<file path="config.mk">
export PLATFORM = ihp-sg13g2
export DESIGN_NAME = fwd_hazard_unit_flat
export DESIGN_NICKNAME = d
export VERILOG_FILES = /design/src/rtl/fwd_pkg.sv /design/src/rtl/fwd_hazard_unit_if.sv /design/src/rtl/fwd_src_match.sv /design/src/rtl/fwd_hazard_unit.sv /design/src/flat_wrapper.sv
export SDC_FILE = /design/constraint.sdc
export NUM_CORES = 1
export LEC_CHECK = 0
export ABC_CLOCK_PERIOD_IN_PS = 1500
export BUFFER_PORTS_ARGS = -buffer_cell sg13g2_buf_2
export CORE_ASPECT_RATIO = 1.1
export CORE_MARGIN = 20
export CORE_UTILIZATION = 55
export CTS_BUF_LIST = sg13g2_buf_8 sg13g2_buf_16
export CTS_CLUSTER_DIAMETER = 30
export DETAILED_ROUTE_END_ITERATION = 10
export GPL_ROUTABILITY_DRIVEN = 0
export PLACE_DENSITY = 0.88
export SETUP_SLACK_MARGIN = 0.2
export SLEW_MARGIN = 20
export SYNTH_ARGS = -nofsm -noshare
export SYNTH_HDL_FRONTEND = slang
export SYNTH_SLANG_ARGS = --single-unit
</file>
<file path="constraint.sdc">
create_clock -name clk -period 1.5 [get_ports clk]
set_input_delay 0.3 -clock clk [delete_from_list [all_inputs] [get_ports clk]]
set_output_delay 0.3 -clock clk [all_outputs]
set_load 0.03 [all_outputs]
</file>
<file path="src/rtl/fwd_pkg.sv">
// Shared types and helpers for the forwarding / load-use hazard unit.
package fwd_pkg;

  // Tag rd fields are stored zero-extended to this width; REG_ADDR_W must not exceed it.
  localparam int RD_MAX_W = 8;

  localparam int SEL_RF = 0;

  typedef struct packed {
    logic                valid;
    logic [RD_MAX_W-1:0] rd;
    logic                wr;
    logic                ld;
  } tag_t;

  function automatic int selW(input int fwdStages);
    return (fwdStages < 1) ? 1 : $clog2(fwdStages + 1);
  endfunction

endpackage

</file>
<file path="src/rtl/fwd_hazard_unit_if.sv">
// EX-stage operand/producer bus between the pipeline (master) and the hazard unit (slave).
interface fwd_hazard_unit_if import fwd_pkg::*; #(
  parameter int NUM_SRC    = 2,
  parameter int REG_ADDR_W = 5,
  parameter int FWD_STAGES = 2,
  parameter int CNT_W      = 16
) ();
  localparam int SEL_W = selW(FWD_STAGES);

  // ex_valid qualifies every ex_* field in the same cycle; there is no ready.
  // stall_ex is the back-pressure: while it is 1 the EX instruction is not
  // consumed and must be presented unchanged on the next cycle.
  logic                          ex_valid;
  logic [NUM_SRC*REG_ADDR_W-1:0] ex_src;
  logic [REG_ADDR_W-1:0]         ex_rd;
  logic                          ex_reg_write;
  logic                          ex_is_load;
  logic                          hold;
  logic                          flush;
  logic [NUM_SRC*SEL_W-1:0]      fwd_sel;
  logic                          stall_ex;
  logic [CNT_W-1:0]              stall_cycles;

  modport master (
    output ex_valid, ex_src, ex_rd, ex_reg_write, ex_is_load, hold, flush,
    input  fwd_sel, stall_ex, stall_cycles
  );

  modport slave (
    input  ex_valid, ex_src, ex_rd, ex_reg_write, ex_is_load, hold, flush,
    output fwd_sel, stall_ex, stall_cycles
  );
endinterface

</file>
<file path="src/rtl/fwd_src_match.sv">
// Priority scan of the in-flight tags for one source operand: youngest live match wins.
module fwd_src_match import fwd_pkg::*; #(
  parameter int  FWD_STAGES = 2,
  parameter int  LOAD_LAT   = 1,
  localparam int SEL_W      = selW(FWD_STAGES)
) (
  input  logic                  exValid,
  input  tag_t [FWD_STAGES:1]   tags,
  input  logic [RD_MAX_W-1:0]   src,
  output logic [SEL_W-1:0]      sel,
  output logic                  loadHazard
);

  // Scan oldest to youngest so the last hit (lowest stage) overrides.
  always_comb begin
    sel        = SEL_W'(SEL_RF);
    loadHazard = 1'b0;
    for (int k = FWD_STAGES; k >= 1; k--) begin
      if (exValid && (src != '0) && tags[k].valid && tags[k].wr &&
          (tags[k].rd == src)) begin
        sel        = SEL_W'(k);
        loadHazard = tags[k].ld && (k <= LOAD_LAT);
      end
    end
  end

endmodule

</file>
<file path="src/rtl/fwd_hazard_unit.sv">
// Forwarding select and load-use stall generation from a private shift register of producer tags.
module fwd_hazard_unit import fwd_pkg::*; #(
  parameter int NUM_SRC    = 2,
  parameter int REG_ADDR_W = 5,
  parameter int FWD_STAGES = 2,
  parameter int LOAD_LAT   = 1,
  parameter int CNT_W      = 16
) (
  input  logic              clk,
  input  logic              rst_n,
  fwd_hazard_unit_if.slave  bus
);
  localparam int SEL_W = selW(FWD_STAGES);

  tag_t [FWD_STAGES:1]      tagQ;
  tag_t                     newTag;
  logic [NUM_SRC-1:0]       srcHazard;
  logic [NUM_SRC*SEL_W-1:0] selVec;
  logic                     stallEx;
  logic [CNT_W-1:0]         stallCnt;

  for (genvar i = 0; i < NUM_SRC; i++) begin : gSrc
    fwd_src_match #(
      .FWD_STAGES (FWD_STAGES),
      .LOAD_LAT   (LOAD_LAT)
    ) uMatch (
      .exValid    (bus.ex_valid),
      .tags       (tagQ),
      .src        (RD_MAX_W'(bus.ex_src[i*REG_ADDR_W +: REG_ADDR_W])),
      .sel        (selVec[i*SEL_W +: SEL_W]),
      .loadHazard (srcHazard[i])
    );
  end

  assign stallEx = bus.ex_valid && !bus.flush && (|srcHazard);

  always_comb begin
    newTag       = '0;
    newTag.valid = bus.ex_valid;
    newTag.rd    = RD_MAX_W'(bus.ex_rd);
    newTag.wr    = bus.ex_reg_write;
    newTag.ld    = bus.ex_is_load;
  end

  // A stall pushes a bubble into stage 1 while older producers keep draining.
  always_ff @(posedge clk or negedge rst_n) begin
    if (!rst_n) begin
      tagQ <= '0;
    end else if (bus.flush) begin
      tagQ <= '0;
    end else if (!bus.hold) begin
      tagQ[1] <= stallEx ? '0 : newTag;
      for (int k = 2; k <= FWD_STAGES; k++) begin
        tagQ[k] <= tagQ[k-1];
      end
    end
  end

  always_ff @(posedge clk or negedge rst_n) begin
    if (!rst_n) begin
      stallCnt <= '0;
    end else if (stallEx && !bus.hold && (stallCnt != '1)) begin
      stallCnt <= stallCnt + 1'b1;
    end
  end

  assign bus.fwd_sel      = selVec;
  assign bus.stall_ex     = stallEx;
  assign bus.stall_cycles = stallCnt;

endmodule

</file>
<file path="src/flat_wrapper.sv">
// flat-port wrapper written by rule: the top's interface ports become plain ports
module fwd_hazard_unit_flat import fwd_pkg::*;
#(
  parameter int NUM_SRC    = 2,
  parameter int REG_ADDR_W = 5,
  parameter int FWD_STAGES = 2,
  parameter int LOAD_LAT   = 1,
  parameter int CNT_W      = 16
)
  (clk, rst_n, bus_ex_valid, bus_ex_src, bus_ex_rd, bus_ex_reg_write, bus_ex_is_load, bus_hold, bus_flush, bus_fwd_sel, bus_stall_ex, bus_stall_cycles);
  fwd_hazard_unit_if #(.NUM_SRC(NUM_SRC), .REG_ADDR_W(REG_ADDR_W), .FWD_STAGES(FWD_STAGES), .CNT_W(CNT_W)) bus_i ();
  input  logic clk;
  input  logic rst_n;
  input wire logic [$bits(bus_i.ex_valid)-1:0] bus_ex_valid;
  input wire logic [$bits(bus_i.ex_src)-1:0] bus_ex_src;
  input wire logic [$bits(bus_i.ex_rd)-1:0] bus_ex_rd;
  input wire logic [$bits(bus_i.ex_reg_write)-1:0] bus_ex_reg_write;
  input wire logic [$bits(bus_i.ex_is_load)-1:0] bus_ex_is_load;
  input wire logic [$bits(bus_i.hold)-1:0] bus_hold;
  input wire logic [$bits(bus_i.flush)-1:0] bus_flush;
  output wire logic [$bits(bus_i.fwd_sel)-1:0] bus_fwd_sel;
  output wire logic [$bits(bus_i.stall_ex)-1:0] bus_stall_ex;
  output wire logic [$bits(bus_i.stall_cycles)-1:0] bus_stall_cycles;
  assign bus_i.ex_valid = bus_ex_valid;
  assign bus_i.ex_src = bus_ex_src;
  assign bus_i.ex_rd = bus_ex_rd;
  assign bus_i.ex_reg_write = bus_ex_reg_write;
  assign bus_i.ex_is_load = bus_ex_is_load;
  assign bus_i.hold = bus_hold;
  assign bus_i.flush = bus_flush;
  assign bus_fwd_sel = bus_i.fwd_sel;
  assign bus_stall_ex = bus_i.stall_ex;
  assign bus_stall_cycles = bus_i.stall_cycles;
  fwd_hazard_unit #(.NUM_SRC(NUM_SRC), .REG_ADDR_W(REG_ADDR_W), .FWD_STAGES(FWD_STAGES), .LOAD_LAT(LOAD_LAT), .CNT_W(CNT_W)) u_core (.clk(clk), .rst_n(rst_n), .bus(bus_i));
endmodule
</file>
* After elaboration in Yosys (flattened, before gate mapping)
Index checks and enable logic that the tools add are counted.
** Storage, ports and cells
- Memories kept :: 0
- Bits in latches :: 0
- Word-level logic and storage cells :: 47
- Register bits :: 37
- Memory bits (writable) :: 0
- Output and inout bits :: 21
- ROM bits :: 0
- Bits of input ports :: 22
** Operators by class
- Bitwise gates (word level) :: 0
- Reduce and logical (&&, ||, !) cells :: 23
- Add/sub/neg operators :: 1
- Mux-type cells :: 9
- $mul :: 0
- Div/mod/pow operators :: 0
- Shifts and indexed selects :: 0
- Eq/ne operators :: 6
- Magnitude comparators :: 0
** Operator list (number)
- 2-to-1 mux 22 bit :: 2
- equality test 8 x 5 -> 1 bit :: 4
- logical AND 1 bit :: 18
- adder 16 x 1 -> 16 bit, second input constant :: 1
- inequality test 16 bit, second input constant :: 1
- nonzero test 8 bit :: 2
- 2-to-1 mux 11 bit :: 1
- 2-to-1 mux 2 bit :: 4
- logical NOT 1 bit :: 2
- 2-to-1 mux 1 bit :: 2
- inequality test 2 x 1 -> 1 bit, second input constant :: 1
- OR reduction 2 bit :: 1

* Longest topological paths before layout
Gate-level depths: netlist of the first run.
- Word-level depth :: 11
- Depth in mapped cells :: 7
- Gate-level depth less buffers :: 5

* Hierarchy
Synthesis of the first run repeated with hierarchy kept, for this count alone.
** Unflattened totals
- Cell total of the unflattened synthesis :: 198
- Area total of the unflattened synthesis :: 3345.5 um2
** Modules (own cells, without submodules)
- fwd_hazard_unit :: area an instance 2579.8 um2, seq. area each 1567.6 um2, cells each 138, times used 1
- fwd_src_match :: area an instance 382.8 um2, seq. area each 0.0 um2, cells each 30, times used 2

* Worst setup path after synthesis of the first run
Ideal clock, no wire load.
- Path type :: input port to output port
- Start :: input port bus_ex_valid
- End :: output port bus_stall_ex
- Data required time :: 1200 ps
- Stages :: 6
- Slack :: 15 ps
- Buffers on the path :: 1
- Arrival :: 1185 ps
- Cell sequence :: nand3_1 > nor4_2 > a22oi_1 > buf_4 > nor2b_2 > nor2b_1
** On the way
- Word-level cells in the longest chain between the ends :: 7
- Elaborated cells between the ends (all ways) :: 13
- Classes of those cells :: mux (2); reduce/logical (11)
** Ends and longest elaborated chain
- start: declaration :: line flat_wrapper.sv:14 : input wire logic [$bits(bus_i.ex_valid)-1:0] bus_ex_valid;
- logical AND 1 bit (4 in a row) :: line fwd_src_match.sv:19 : if (exValid && (src != '0) && tags[k].valid && tags[k].wr &&
- 2-to-1 mux 1 bit :: line fwd_src_match.sv:19
- OR reduction 2 bit :: line fwd_hazard_unit.sv:35 : assign stallEx = bus.ex_valid && !bus.flush && (|srcHazard);
- logical AND 1 bit (*) :: line fwd_hazard_unit.sv:35
- end: declaration :: line flat_wrapper.sv:22 : output wire logic [$bits(bus_i.stall_ex)-1:0] bus_stall_ex;
Mark *: on every way between the ends. The rest lies on a longest branch, timed or not.

* Worst setup path in the final report of the first run
- Start :: register u_core.tagQ[3] in the netlist's numbering
- End :: register u_core.stallCnt[12] (netlist: u_core.bus.stall_cycles[12])
** On the way
- Word-level cells in the longest chain between the ends :: 7
- Elaborated cells between the ends (all ways) :: 10
- Classes of those cells :: eq/ne (2); mux (2); reduce/logical (6)
** Ends and longest elaborated chain
- start: declaration :: line fwd_hazard_unit.sv:15 : tag_t [FWD_STAGES:1] tagQ;
- start signal: indexed assignment :: line fwd_hazard_unit.sv:54 : tagQ[k] <= tagQ[k-1];
- equality test 8 x 5 -> 1 bit :: line fwd_src_match.sv:20 : (tags[k].rd == src)) begin
- logical AND 1 bit :: line fwd_src_match.sv:19
- 2-to-1 mux 1 bit :: line fwd_src_match.sv:19
- OR reduction 2 bit (*) :: line fwd_hazard_unit.sv:35
- logical AND 1 bit (*) :: line fwd_hazard_unit.sv:35
- logical AND 1 bit (*) (2 in a row) :: line fwd_hazard_unit.sv:62 : end else if (stallEx && !bus.hold && (stallCnt != '1)) begin
- end signal: assignment :: line fwd_hazard_unit.sv:63 : stallCnt <= stallCnt + 1'b1;
- end: declaration :: line fwd_hazard_unit.sv:20 : logic [CNT_W-1:0] stallCnt;
Marked as above.
A chain may end at the register's enable or synchronous reset.

==> results.md, run 1 <==
- Result of the run: finished, violations left
- Cts hold-fix bufs: 0
- Number of I/O port buffers: 42
- Nature of the critical path endpoint: register
- Setup violators final: 9
- Critical Setup Path Class: register to register
- Net count of the mapped netlist: 209
- Number of max-fanout violations in the final report: 0
- Final Hold Slack: 0.2909 ns
- Wirelength per Cell: 29.41 µm
- Count of synthesis-stage warnings from yosys: 1
- Worst hold-check path type: register to register
- DRC: 0
- Iter 0 DRT Violations: 115
- Arrival time of data at the critical path endpoint: 1.60 ns
- RSZ-0062 raised after global routing: yes
- Vias in the first global route: 1663
- Register clock-pin slew on the reported worst setup and hold paths: 0.03 ns
- Post-route antenna net violation count: 0
- Peak supply drop: 5.477 mV
- Total non-filler cell area in the finished layout: 0.004400 mm²
- Critical path data required time: 1.53 ns
- Area share of the largest cell type after synthesis: 47.37%
- Area growth syn-to-layout: 37.24%
- 1st-pass router iterations: 4
- Setup slack after layout: -0.06705 ns
- Clock Skews: 0.002981 ns
- Largest delay share family, worst path: buffers and inverters
- Sum of negative setup slack: -0.2664 ns
- Max-capacitance violation count: 0
- Worst reg2reg path depth: 10
- Number of levels the H-tree was split into: 3
- Number of distinct library cells after synthesis: 29
- Tap cells: 0
- Hold wc startpoint: u_core.bus.stall_cycles[3]
- R2r startpoint: u_core.tagQ[3]
- Number of primary I/O pins: 43
- Cell count of the worst hold path: 1
- Hold Crit Endpoint: u_core.bus.stall_cycles[3]
- Count of final max-slew check failures: 0
- Number of standard-cell rows in the floorplan: 20
- Cell types occupying the most area after synthesis: sg13g2_dfrbpq_1 (47%), sg13g2_nand2_1 (8.1%), sg13g2_xnor2_1 (7.2%), sg13g2_xor2_1 (6.8%), sg13g2_nor4_2 (4.1%)
- Largest fanout on the critical path: 8
- Die boundary height: 120.1 µm
- Cell chain of the critical path: or2_1 > a221oi_1 > a22oi_1 > buf_1 > buf_1 > buf_2 > buf_8 > buf_8 > nand3b_1 > xnor2_1
- Total clock buffers created by CTS: 9
- Initial antenna violation count: 0
- Endpoint of the lowest-slack register-to-register path: u_core.bus.stall_cycles[12]
- Violated checks: negative setup slack
- Number of sinks driven by the clock tree: 31
- Final period demand of the worst path: 1.567 ns
- Maximum cell stage delay along the critical path: 0.25 ns
- Wire length of the first global-routing pass: 11040 µm
- Number of buffers and inverters on the critical path: 5
- Worst setup SP type: register
- Die area: 0.01354 mm²
- Total Wirelength: 8117 µm
- Worst Max-Slew Pin Slew: 0.2835 ns
- Post-synthesis average cell area: 17.14 µm²
- Die outline width: 112.8 µm
- WL Metal2: 4250 µm
- Reg-to-reg setup timing slack: -0.07 ns
- Leak Pwr: 112.4 nW
- Total number of vias: 1813
- Final period utilization: 104.5%
- Routed length on Metal4: 753 µm
- Critical Path Start: u_core.tagQ[3]
- Slowest-stage cell, CP: sg13g2_a221oi_1
- Maximum number of pins on one net before global-route repair: 9
- Detail Placement HPWL: 4967 µm
- Total global-route track usage: 7.552%
- Maximum count of clock buffers along a single path: 2
- Residual overflow from global routing: 0
- Fraction of layout instances using a drive strength above 1: 34.42%
- Starting density of the core: 58.51%
- Maximum achievable frequency: 0.6381 GHz
- Count of endpoints failing hold in the final timing report: 0
- Power per standard cell area: 439.7 mW/mm²
- Per-cell via count in the routed design: 6.569
- Instance count of the mapped netlist: 187
- CTS Root Buffer Type: sg13g2_buf_8
- Post-synthesis sequential area ratio: 47.37%
- Cell area after placement: 0.003647 mm²
- Wire length on Metal3: 3113 µm
- Number of antenna repair diodes: 0
- Worst rel slew slack: 88.70%
- Mapped cell area: 0.003206 mm²
- Flip-flop and latch count after synthesis: 31
- TritonCTS clock tree: built
- Leading area contributor after synthesis: sg13g2_dfrbpq_1
- CORE AREA: 0.005479 mm²
- Clock insertion delay at the later pin of the skew report: 0.16 ns
- Net count reported at finish: 299
-- cell usage after synthesis --
master	number
sg13g2_a21oi_1	7
sg13g2_a221oi_1	2
sg13g2_a22oi_1	1
sg13g2_and2_1	7
sg13g2_and4_1	1
sg13g2_buf_1	1
sg13g2_buf_4	1
sg13g2_buf_8	2
sg13g2_dfrbpq_1	31
sg13g2_inv_1	8
sg13g2_mux2_1	1
sg13g2_nand2_1	36
sg13g2_nand2_2	1
sg13g2_nand2b_1	4
sg13g2_nand3_1	4
sg13g2_nand3b_1	6
sg13g2_nand4_1	6
sg13g2_nor2_1	2
sg13g2_nor2_2	1
sg13g2_nor2b_1	2
sg13g2_nor2b_2	1
sg13g2_nor3_1	2
sg13g2_nor3_2	1
sg13g2_nor4_1	10
sg13g2_nor4_2	6
sg13g2_o21ai_1	9
sg13g2_or2_1	3
sg13g2_xnor2_1	16
sg13g2_xor2_1	15
-- kinds of logic (layout without fill, tap and decap cells) --
| family | after synthesis | after routing | synth area share, % |
|---|---|---|---|
| buffers and inverters | 12 | 101 | 3.509 |
| AND/OR/NAND/NOR | 93 | 93 | 28.75 |
| AO/OA/AOI/OAI | 19 | 19 | 5.771 |
| XOR/XNOR | 31 | 31 | 14.04 |
| multiplexers | 1 | 1 | 0.5659 |
| flip-flops | 31 | 31 | 47.37 |
-- layer usage --
layer | vias to the layer above | global-route usage (%) | part of all wire (%)
Metal1 | 855 | - | -
Metal2 | 835 | 21.24 | 52
Metal3 | 123 | 10.27 | 38
Metal4 | 0 | 0.1809 | 9.3
Metal5 | - | 0 | 0
-- sequential cells by signal, indices dropped and copies added, names as in the netlist --
| signal | cells |
|---|---|
| u_core.bus.stall_cycles | 16 |
| u_core.tagQ | 15 |
-- how the worst max path moves through the flow --
stage	end	slack (ns)	cells after the start
final	u_core.bus.stall_cycles[12]	-0.07	10
after global routing	u_core.bus.stall_cycles[12]	-0.09	11
after CTS	bus_stall_ex	0.08	6
after detailed placement	u_core.bus.stall_cycles[1]	-0.09	8
after global placement	u_core.bus.stall_cycles[2]	0.001	8
after floorplan	bus_stall_ex	0.1	6
-- power by group --
| group | switching [mW] | internal [mW] | total (mW) |
|---|---|---|---|
| combinational | 0.0666 | 0.0609 | 0.128 |
| sequential | 0.0141 | 1.13 | 1.14 |
| clock | 0.222 | 0.441 | 0.663 |
| total | 0.303 | 1.63 | 1.93 |
-- timing repair --
action / CTS / global route
cloned: 0 / 0
setup endpoints to repair: 20 / 21
setup buffers: 12 / 13
pin swaps: 17 / 25
resized for setup: 37 / 10
-- area by class of cell --
class                           instances  area [µm²]
Multi-Input combinational cell        144        1684
Sequential cell                        31        1537
Fill cell                             170        1080
Timing Repair Buffer                   83       918.1
Clock buffer                            9       212.3
Inverter                                8       43.55
Clock inverter                          1       5.443
-- through the flow --
stage | std cells | total power [mW] | worst slack [ns] | utilization, %
detailed placement | 241 | 1.245 | -0.08600 | 66.56
finish | 276 | 1.935 | -0.06705 | 80.30
global placement | 241 | 1.241 | 0.001001 | 66.56
global route | 276 | 1.973 | -0.08609 | 80.30
CTS | 263 | 1.919 | 0.08413 | 76.69
floorplan | 187 | 1.194 | 0.09983 | -
-- placed cells by master (no fill, tap or decap), drive strengths merged --
cell	n
buf	92
nand2	37
dfrbpq	31
xnor2	16
nor4	16
xor2	15
inv	9
o21ai	9
a21oi	7
and2	7
nand4	6
nand3b	6
nand3	4
nand2b	4
or2	3
nor2b	3
nor2	3
nor3	3
a221oi	2
a22oi	1
and4	1
mux2	1
No activity file was read; power rests on OpenSTA's default activity.
==> inputs of run 2 (changes only) <==
--- a/config.mk
+++ b/config.mk
@@ -6,15 +6,15 @@
 export NUM_CORES = 1
 export LEC_CHECK = 0
 export ABC_CLOCK_PERIOD_IN_PS = 1500
-export BUFFER_PORTS_ARGS = -buffer_cell sg13g2_buf_2
+export BUFFER_PORTS_ARGS = -buffer_cell sg13g2_buf_4
 export CORE_ASPECT_RATIO = 1.1
 export CORE_MARGIN = 20
-export CORE_UTILIZATION = 55
+export CORE_UTILIZATION = 30
 export CTS_BUF_LIST = sg13g2_buf_8 sg13g2_buf_16
 export CTS_CLUSTER_DIAMETER = 30
 export DETAILED_ROUTE_END_ITERATION = 10
 export GPL_ROUTABILITY_DRIVEN = 0
-export PLACE_DENSITY = 0.88
+export PLACE_DENSITY = 0.55
 export SETUP_SLACK_MARGIN = 0.2
 export SLEW_MARGIN = 20
 export SYNTH_ARGS = -nofsm -noshare
==> run 2 against run 1 <==
  * The flow now finishes without violations
  * Clock power about the same
  * Cell area up 5.0%
  * Count of clock-buffer cells in the layout unchanged
  * Sequential share of layout area down 1.7 points
  * Critical path depth down 2
  * Sequential power about the same
  * Clock skew about the same
  * Combinational power up 4%
  * Power up 0.33%
  * First-iteration DRC count down 66%
  * Highest routed layer unchanged
  * Register-to-register slack better by 0.17 ns
  * Non-clock buffer count down 4
==> results.md, run 2 (synthesis results as in run 1) <==
- Vias in the first global route: 1699 (was 1663)
- Final period demand of the worst path: 1.443 ns (was 1.567 ns)
- Slowest-stage cell, CP: sg13g2_nor4_2 (was sg13g2_a221oi_1)
- Net count reported at finish: 295 (was 299)
- Number of sinks driven by the clock tree: 31 (unchanged)
- Worst Setup Slack post-DPL: -0.04639 ns (was -0.08600 ns)
- Cell area after placement: 0.003906 mm² (was 0.003647 mm²)
- Critical path data required time: 1.20 ns (was 1.53 ns)
- Clock insertion delay at the later pin of the skew report: 0.17 ns (was 0.16 ns)
- Largest fanout on the critical path: 2 (was 8)
- Maximum cell stage delay along the critical path: 0.17 ns (was 0.25 ns)
- Max reg flops: 16 (unchanged)
- Critical Setup Path Class: primary input to output port (was register to register)
- Leak Pwr: 372.1 nW (was 112.4 nW)
- Detail Placement HPWL: 5452 µm (was 4967 µm)
- Setup violators final: 0 (was 9)
- Total non-filler cell area in the finished layout: 0.004619 mm² (was 0.004400 mm²)
- Arrival time of data at the critical path endpoint: 1.14 ns (was 1.60 ns)
- Setup slack after layout: 0.05727 ns (was -0.06705 ns)
- Result of the run: completed (was finished, violations left)
- Number of primary I/O pins: 43 (unchanged)
- Number of standard-cell rows in the floorplan: 27 (was 20)
- Fraction of layout instances using a drive strength above 1: 36.40% (was 34.42%)
- Layout Cells excl Fill: 272 (was 276)
- 1st-pass router iterations: 4 (unchanged)
- RSZ-0062 raised after global routing: yes (unchanged)
- Maximum count of clock buffers along a single path: 2 (unchanged)
- Tap cells: 0 (unchanged)
- Number of I/O port buffers: 42 (unchanged)
- TritonCTS clock tree: built (unchanged)
- # placed instances: 244 (was 241)
- Commonest cells after routing, fill and taps aside: sg13g2_buf_4 (37), sg13g2_nand2_1 (36), sg13g2_buf_1 (25) (was sg13g2_buf_2 (37), sg13g2_nand2_1 (36), sg13g2_buf_1 (31))
- Die area: 0.02057 mm² (was 0.01354 mm²)
- Worst setup SP type: primary input (was register)
- Total global-route track usage: 4.885% (was 7.552%)
- Total clock buffers created by CTS: 9 (unchanged)
- Per-cell via count in the routed design: 5.654 (was 6.569)
- Wire length of the first global-routing pass: 10900 µm (was 11040 µm)
- Total Wirelength: 6907 µm (was 8117 µm)
- Worst hold-check path type: register to register (unchanged)
- Register clock-pin slew on the reported worst setup and hold paths: 0.02 ns (was 0.03 ns)
- Die boundary height: 148.4 µm (was 120.1 µm)
- Count of endpoints failing hold in the final timing report: 0 (unchanged)
- Count of final max-slew check failures: 0 (unchanged)
- Iter 0 DRT Violations: 39 (was 115)
- Residual overflow from global routing: 0 (unchanged)
- Total number of vias: 1538 (was 1813)
- Nature of the critical path endpoint: output port (was register)
- Die outline width: 138.6 µm (was 112.8 µm)
- DRC: 0 (unchanged)
- Maximum number of pins on one net before global-route repair: 9 (unchanged)
- Number of levels the H-tree was split into: 3 (unchanged)
- Max-capacitance violation count: 0 (unchanged)
- Sum of negative setup slack: 0 ns (was -0.2664 ns)
- Number of antenna repair diodes: 0 (unchanged)
- Area growth syn-to-layout: 44.09% (was 37.24%)
- Initial antenna violation count: 0 (unchanged)
- Power per standard cell area: 420.2 mW/mm² (was 439.7 mW/mm²)
- Maximum achievable frequency: 0.6931 GHz (was 0.6381 GHz)
- Most common library cell in the layout ignoring fill and taps: sg13g2_buf_4 (was sg13g2_buf_2)
- Peak supply drop: 4.558 mV (was 5.477 mV)
- Post-route antenna net violation count: 0 (unchanged)
- Number of max-fanout violations in the final report: 0 (unchanged)
- Worst Max-Slew Pin Slew: 0.2993 ns (was 0.2835 ns)
- Cell chain of the critical path: buf_16 > buf_16 > xor2_1 > nor4_2 > a22oi_1 > nor2b_2 > nor2b_2 > buf_8 (was or2_1 > a221oi_1 > a22oi_1 > buf_1 > buf_1 > buf_2 > buf_8 > buf_8 > nand3b_1 > xnor2_1)
- Starting density of the core: 31.92% (was 58.51%)
- Filler cells: 603 (was 170)
- CORE AREA: 0.01004 mm² (was 0.005479 mm²)
- CTS Root Buffer Type: sg13g2_buf_8 (unchanged)
- Largest delay share family, worst path: simple AND/OR/NAND/NOR gates (was buffers and inverters)
- Clock Skews: 0.002714 ns (was 0.002981 ns)
- Number of buffers and inverters on the critical path: 3 (was 5)
- Final period utilization: 96.18% (was 104.5%)
- Wirelength per Cell: 25.39 µm (was 29.41 µm)
- Worst rel slew slack: 88.07% (was 88.70%)
- Cts hold-fix bufs: 0 (unchanged)
run 2: final cells by class:
class	count	area, µm²	area share (%)
Inverter	8	43.55	0.9427
Multi-Input combinational cell	144	1704	36.88
Clock inverter	1	5.443	0.1178
Timing Repair Buffer	79	1119	24.23
Sequential cell	31	1535	33.23
Clock buffer	9	212.3	4.595
run 2: path summary, 6_finish.rpt:
| check | slack, ns | startpoint | end | cells after the start |
|---|---|---|---|---|
| setup reg to reg | 0.10 | u_core.tagQ[3] | u_core.bus.stall_cycles[3] | 9 |
| hold reg to reg | 0.29 | u_core.bus.stall_cycles[8] | u_core.bus.stall_cycles[8] | 1 |
| hold / removal | 0.29 | u_core.bus.stall_cycles[8] | u_core.bus.stall_cycles[8] | 1 |
| setup / recovery | 0.06 | bus_ex_src[2] | bus_stall_ex | 8 |
| max in group asynchronous | 0.86 | rst_n | u_core.bus.stall_cycles[2] | 2 |
| min in group asynchronous | 0.34 | rst_n | u_core.bus.stall_cycles[4] | 1 |
run 2: worst reg2reg max path: stages (launching register included):
cell             delay [ns]
sg13g2_dfrbpq_2        0.20
sg13g2_or2_1           0.11
sg13g2_a221oi_1        0.19
sg13g2_a22oi_1         0.16
sg13g2_buf_1           0.10
sg13g2_buf_2           0.08
sg13g2_buf_8           0.09
sg13g2_buf_8           0.08
sg13g2_nor4_2          0.15
sg13g2_xor2_1          0.13
run 2: report_power, final:
part	total [mW]	switching, mW	internal, mW
clock	0.666	0.226	0.440
sequential	1.14	0.0125	1.13
combinational	0.133	0.0621	0.0713
run 2: repair_timing:
item	4_1_cts	5_1_grt
setup endpoints to repair	15	21
resized for setup	29	18
cloned	0	0
endpoints found under the hold margin	0	0
pin swaps	18	17
setup buffers	11	7
run 2: per-stage QoR:
stage | utilization, % | power, mW | hold WS [ns]
after floorplan | - | 1.194 | 0.2720
after global placement | 38.90 | 1.261 | 0.2959
after detailed placement | 38.90 | 1.262 | 0.2889
after CTS | 44.32 | 1.946 | 0.2871
after global routing | 46.00 | 2.001 | 0.2881
final | 46.00 | 1.941 | 0.2913
run 2: metal layers:
| layer | wire (µm) | vias to the layer above | GRT usage [%] |
|---|---|---|---|
| Metal4 | 16 | 0 | 0 |
| Metal5 | 0 | - | 0 |
| Metal3 | 3204 | 6 | 8.147 |
| Metal1 | - | 840 | - |
| Metal2 | 3686 | 692 | 11.87 |
==> inputs of run 3 (changes only) <==
--- a/config.mk
+++ b/config.mk
@@ -19,4 +19,5 @@
 export SLEW_MARGIN = 20
 export SYNTH_ARGS = -nofsm -noshare
 export SYNTH_HDL_FRONTEND = slang
+export SYNTH_HIERARCHICAL = 1
 export SYNTH_SLANG_ARGS = --single-unit
==> run 3 against run 2 <==
  * The flow now finishes with violations (negative setup slack)
  * Die area rose by 1.5%
  * Final cell count rose by 17%
  * Sequential power barely moved
  * Combinational power rose by 29%
  * Critical path type is now register to output port
  * Critical endpoint unchanged
  * Worst hold slack improved by 0.0085 ns
  * Cell area rose by 8.3%
  * Fmax fell by 11%
  * Synthesized area rose by 2.1%
  * Register-to-register slack got worse by 0.19 ns
  * Wire length fell by 0.32%
==> results.md, run 3 <==
- Setup slack after layout: -0.1132 ns (was 0.05727 ns)
- Most used routing layer in global routing: Metal2 (unchanged)
- Violated checks: negative setup slack
- Wire length of the first global-routing pass: 10740 µm (was 10900 µm)
- Part of the power in combinational logic: 8.7% (was 6.9%)
- Wire length on Metal3: 2951 µm (was 3204 µm)
- Most common library cell in the layout ignoring fill and taps: sg13g2_buf_1 (was sg13g2_buf_4)
- Total non-filler cell area in the finished layout: 0.005004 mm² (was 0.004619 mm²)
- Sum of negative setup slack: -0.9850 ns (was 0 ns)
- Residual overflow from global routing: 0 (unchanged)
- Number of levels the H-tree was split into: 3 (unchanged)
- Routed length on Metal4: 36 µm (was 16 µm)
- Tap cells: 0 (unchanged)
- Number of sinks driven by the clock tree: 31 (unchanged)
- Clock Skews: 0.002259 ns (was 0.002714 ns)
- Cell chain of the critical path: xnor2_1 > nand4_1 > nor3_2 > and4_1 > o21ai_1 > buf_2 > buf_8 > nor2_2 > buf_8 (was buf_16 > buf_16 > xor2_1 > nor4_2 > a22oi_1 > nor2b_2 > nor2b_2 > buf_8)
- Final period utilization: 107.5% (was 96.18%)
- CTS Root Buffer Type: sg13g2_buf_8 (unchanged)
- DRC: 0 (unchanged)
- Iter 0 DRT Violations: 73 (was 39)
- Die outline width: 139.6 µm (was 138.6 µm)
- Total number of vias: 1627 (was 1538)
- Final period demand of the worst path: 1.613 ns (was 1.443 ns)
- Total global-route track usage: 4.718% (was 4.885%)
- Worst hold-check path type: register to register (unchanged)
- Nature of the critical path endpoint: output port (unchanged)
- Sequential cell area: 0.001526 mm² (was 0.001535 mm²)
- Filler cells: 651 (was 603)
- Result of the run: finished, violations left (was completed)
- Setup violators final: 21 (was 0)
- Post-synthesis average cell area: 16.87 µm² (was 17.14 µm²)
- Commonest cells after routing, fill and taps aside: sg13g2_buf_1 (37), sg13g2_buf_4 (36), sg13g2_tielo (30) (was sg13g2_buf_4 (37), sg13g2_nand2_1 (36), sg13g2_buf_1 (25))
- Grt Metal4 use: 0% (unchanged)
- Fraction of layout instances using a drive strength above 1: 27.67% (was 36.40%)
- Count of synthesis-stage warnings from yosys: 6 (was 1)
- Critical path data required time: 1.20 ns (about the same)
- Number of max-fanout violations in the final report: 0 (unchanged)
- Count of final max-slew check failures: 0 (unchanged)
- Vias in the first global route: 1718 (was 1699)
- RSZ-0062 raised after global routing: yes (unchanged)
- Final Hold Slack: 0.2998 ns (was 0.2913 ns)
- 1st-pass router iterations: 4 (unchanged)
- Leak Pwr: 372.0 nW (was 372.1 nW)
- Worst Max-Slew Pin Slew: 0.3092 ns (was 0.2993 ns)
- Maximum cell stage delay along the critical path: 0.20 ns (was 0.17 ns)
- Number of buffers and inverters on the critical path: 3 (unchanged)
- Die boundary height: 149.6 µm (was 148.4 µm)
- Instance count of the mapped netlist: 194 (was 187)
- Clock Power Share: 33.3% (was 34.3%)
- Reg power frac: 58.0% (was 58.8%)
- Worst rel slew slack: 87.67% (was 88.07%)
- Cell area after placement: 0.004345 mm² (was 0.003906 mm²)
- Total clock buffers created by CTS: 9 (unchanged)
- Detail Placement HPWL: 5495 µm (was 5452 µm)
- Wirelength per Cell: 21.65 µm (was 25.39 µm)
- Critical Setup Path Class: register to output port (was primary input to output port)
- Total area of multi-input combinational cells: 0.001778 mm² (was 0.001704 mm²)
- Post-route antenna net violation count: 0 (unchanged)
- Number of I/O port buffers: 42 (unchanged)
- Number of antenna repair diodes: 0 (unchanged)
- WL Metal2: 3898 µm (was 3686 µm)
- Metal2 capacity usage during global routing: 12.20% (was 11.87%)
- Post-route core utilization: 47.58% (was 46.00%)
- Arrival time of data at the critical path endpoint: 1.31 ns (was 1.14 ns)
- Maximum count of clock buffers along a single path: 2 (unchanged)
- Per-cell via count in the routed design: 5.116 (was 5.654)
- Worst Setup Slack post-DPL: -0.2480 ns (was -0.04639 ns)
- Max-capacitance violation count: 0 (unchanged)
- Total Wirelength: 6885 µm (was 6907 µm)
- Largest delay share family, worst path: simple AND/OR/NAND/NOR gates (unchanged)
- CORE AREA: 0.01052 mm² (was 0.01004 mm²)
- Count of endpoints failing hold in the final timing report: 0 (unchanged)
- Peak supply drop: 4.584 mV (was 4.558 mV)
- Starting density of the core: 31.12% (was 31.92%)
- Die area: 0.02088 mm² (was 0.02057 mm²)
- Mapped cell area: 0.003273 mm² (was 0.003206 mm²)
- Area growth syn-to-layout: 52.88% (was 44.09%)
- Register clock-pin slew on the reported worst setup and hold paths: 0.02 ns (about the same)
- Maximum achievable frequency: 0.6199 GHz (was 0.6931 GHz)
- Initial antenna violation count: 0 (unchanged)
- Maximum number of pins on one net before global-route repair: 9 (unchanged)
- Worst setup SP type: register (was primary input)
- Number of primary I/O pins: 43 (unchanged)
- Switch share: 15.73% (was 15.47%)
- Clock insertion delay at the later pin of the skew report: 0.17 ns (about the same)
- Internal power: 1.676 mW (was 1.641 mW)
- Net Switching: 0.3129 mW (was 0.3002 mW)
- Net count reported at finish: 341 (was 295)
- Largest fanout on the critical path: 3 (was 2)
- Max reg flops: 16 (unchanged)
- Most frequent CP cell: sg13g2_buf_8
- Metal3 usage: 7.326% (was 8.147%)
- Number of standard-cell rows in the floorplan: 28 (was 27)
- TritonCTS clock tree: built (unchanged)
- Slowest-stage cell, CP: sg13g2_dfrbpq_2 (was sg13g2_nor4_2)
- Power per standard cell area: 397.5 mW/mm² (was 420.2 mW/mm²)
[run 3: stage by stage]
stage                     power, mW  std cells
final                         1.989        318
after CTS                     1.994        316
after global routing          2.049        318
after detailed placement      1.303        297
after floorplan               1.227        223
after global placement        1.301        297
[run 3: metal layers]
| metal | part of all wire, % | vias up |
|---|---|---|
| Metal3 | 43 | 14 |
| Metal2 | 57 | 687 |
| Metal1 | - | 926 |
| Metal5 | 0 | - |
| Metal4 | 0.52 | 0 |
[run 3: path summary, 6_finish.rpt]
path / slack (ns) / start / cells past startpoint / end
max in group asynchronous: 0.88 / rst_n / 2 / u_core/bus.stall_cycles[1]
max reg2reg: -0.09 / u_core/tagQ[2] / 11 / u_core/bus.stall_cycles[1]
min: 0.30 / u_core/bus.stall_cycles[12] / 1 / u_core/bus.stall_cycles[12]
min in group asynchronous: 0.33 / rst_n / 1 / u_core/bus.stall_cycles[8]
min reg2reg: 0.30 / u_core/bus.stall_cycles[12] / 1 / u_core/bus.stall_cycles[12]
max: -0.11 / u_core/tagQ[2] / 9 / bus_stall_ex
[run 3: layout make-up]
class                      count  share of cell area (%)
sequential                    31                   30.49
timing repair buffer          90                   23.97
multi-input combinational    145                   35.53
clock inverter                 1                  0.1088
inverter                      12                   1.305
tie                           30                   4.351
clock buffer                   9                   4.242
[run 3: repair_timing]
| action | 4_1_cts | 5_1_grt |
|---|---|---|
| setup endpoints to repair | 27 | 28 |
| resized for setup | 33 | 14 |
| setup buffers | 9 | 2 |
| pin swaps | 22 | 13 |
| hold buffers | 0 | 0 |
[run 3: power by group through the flow]
stage | registers [mW] | logic [mW] | clock network [mW]
2_1_floorplan | 1.16 | 0.0683 | 0
3_3_place_gp | 1.16 | 0.141 | 0
3_5_place_dp | 1.16 | 0.142 | 0
4_1_cts | 1.15 | 0.163 | 0.677
5_1_grt | 1.16 | 0.188 | 0.706
6_report | 1.15 | 0.172 | 0.663
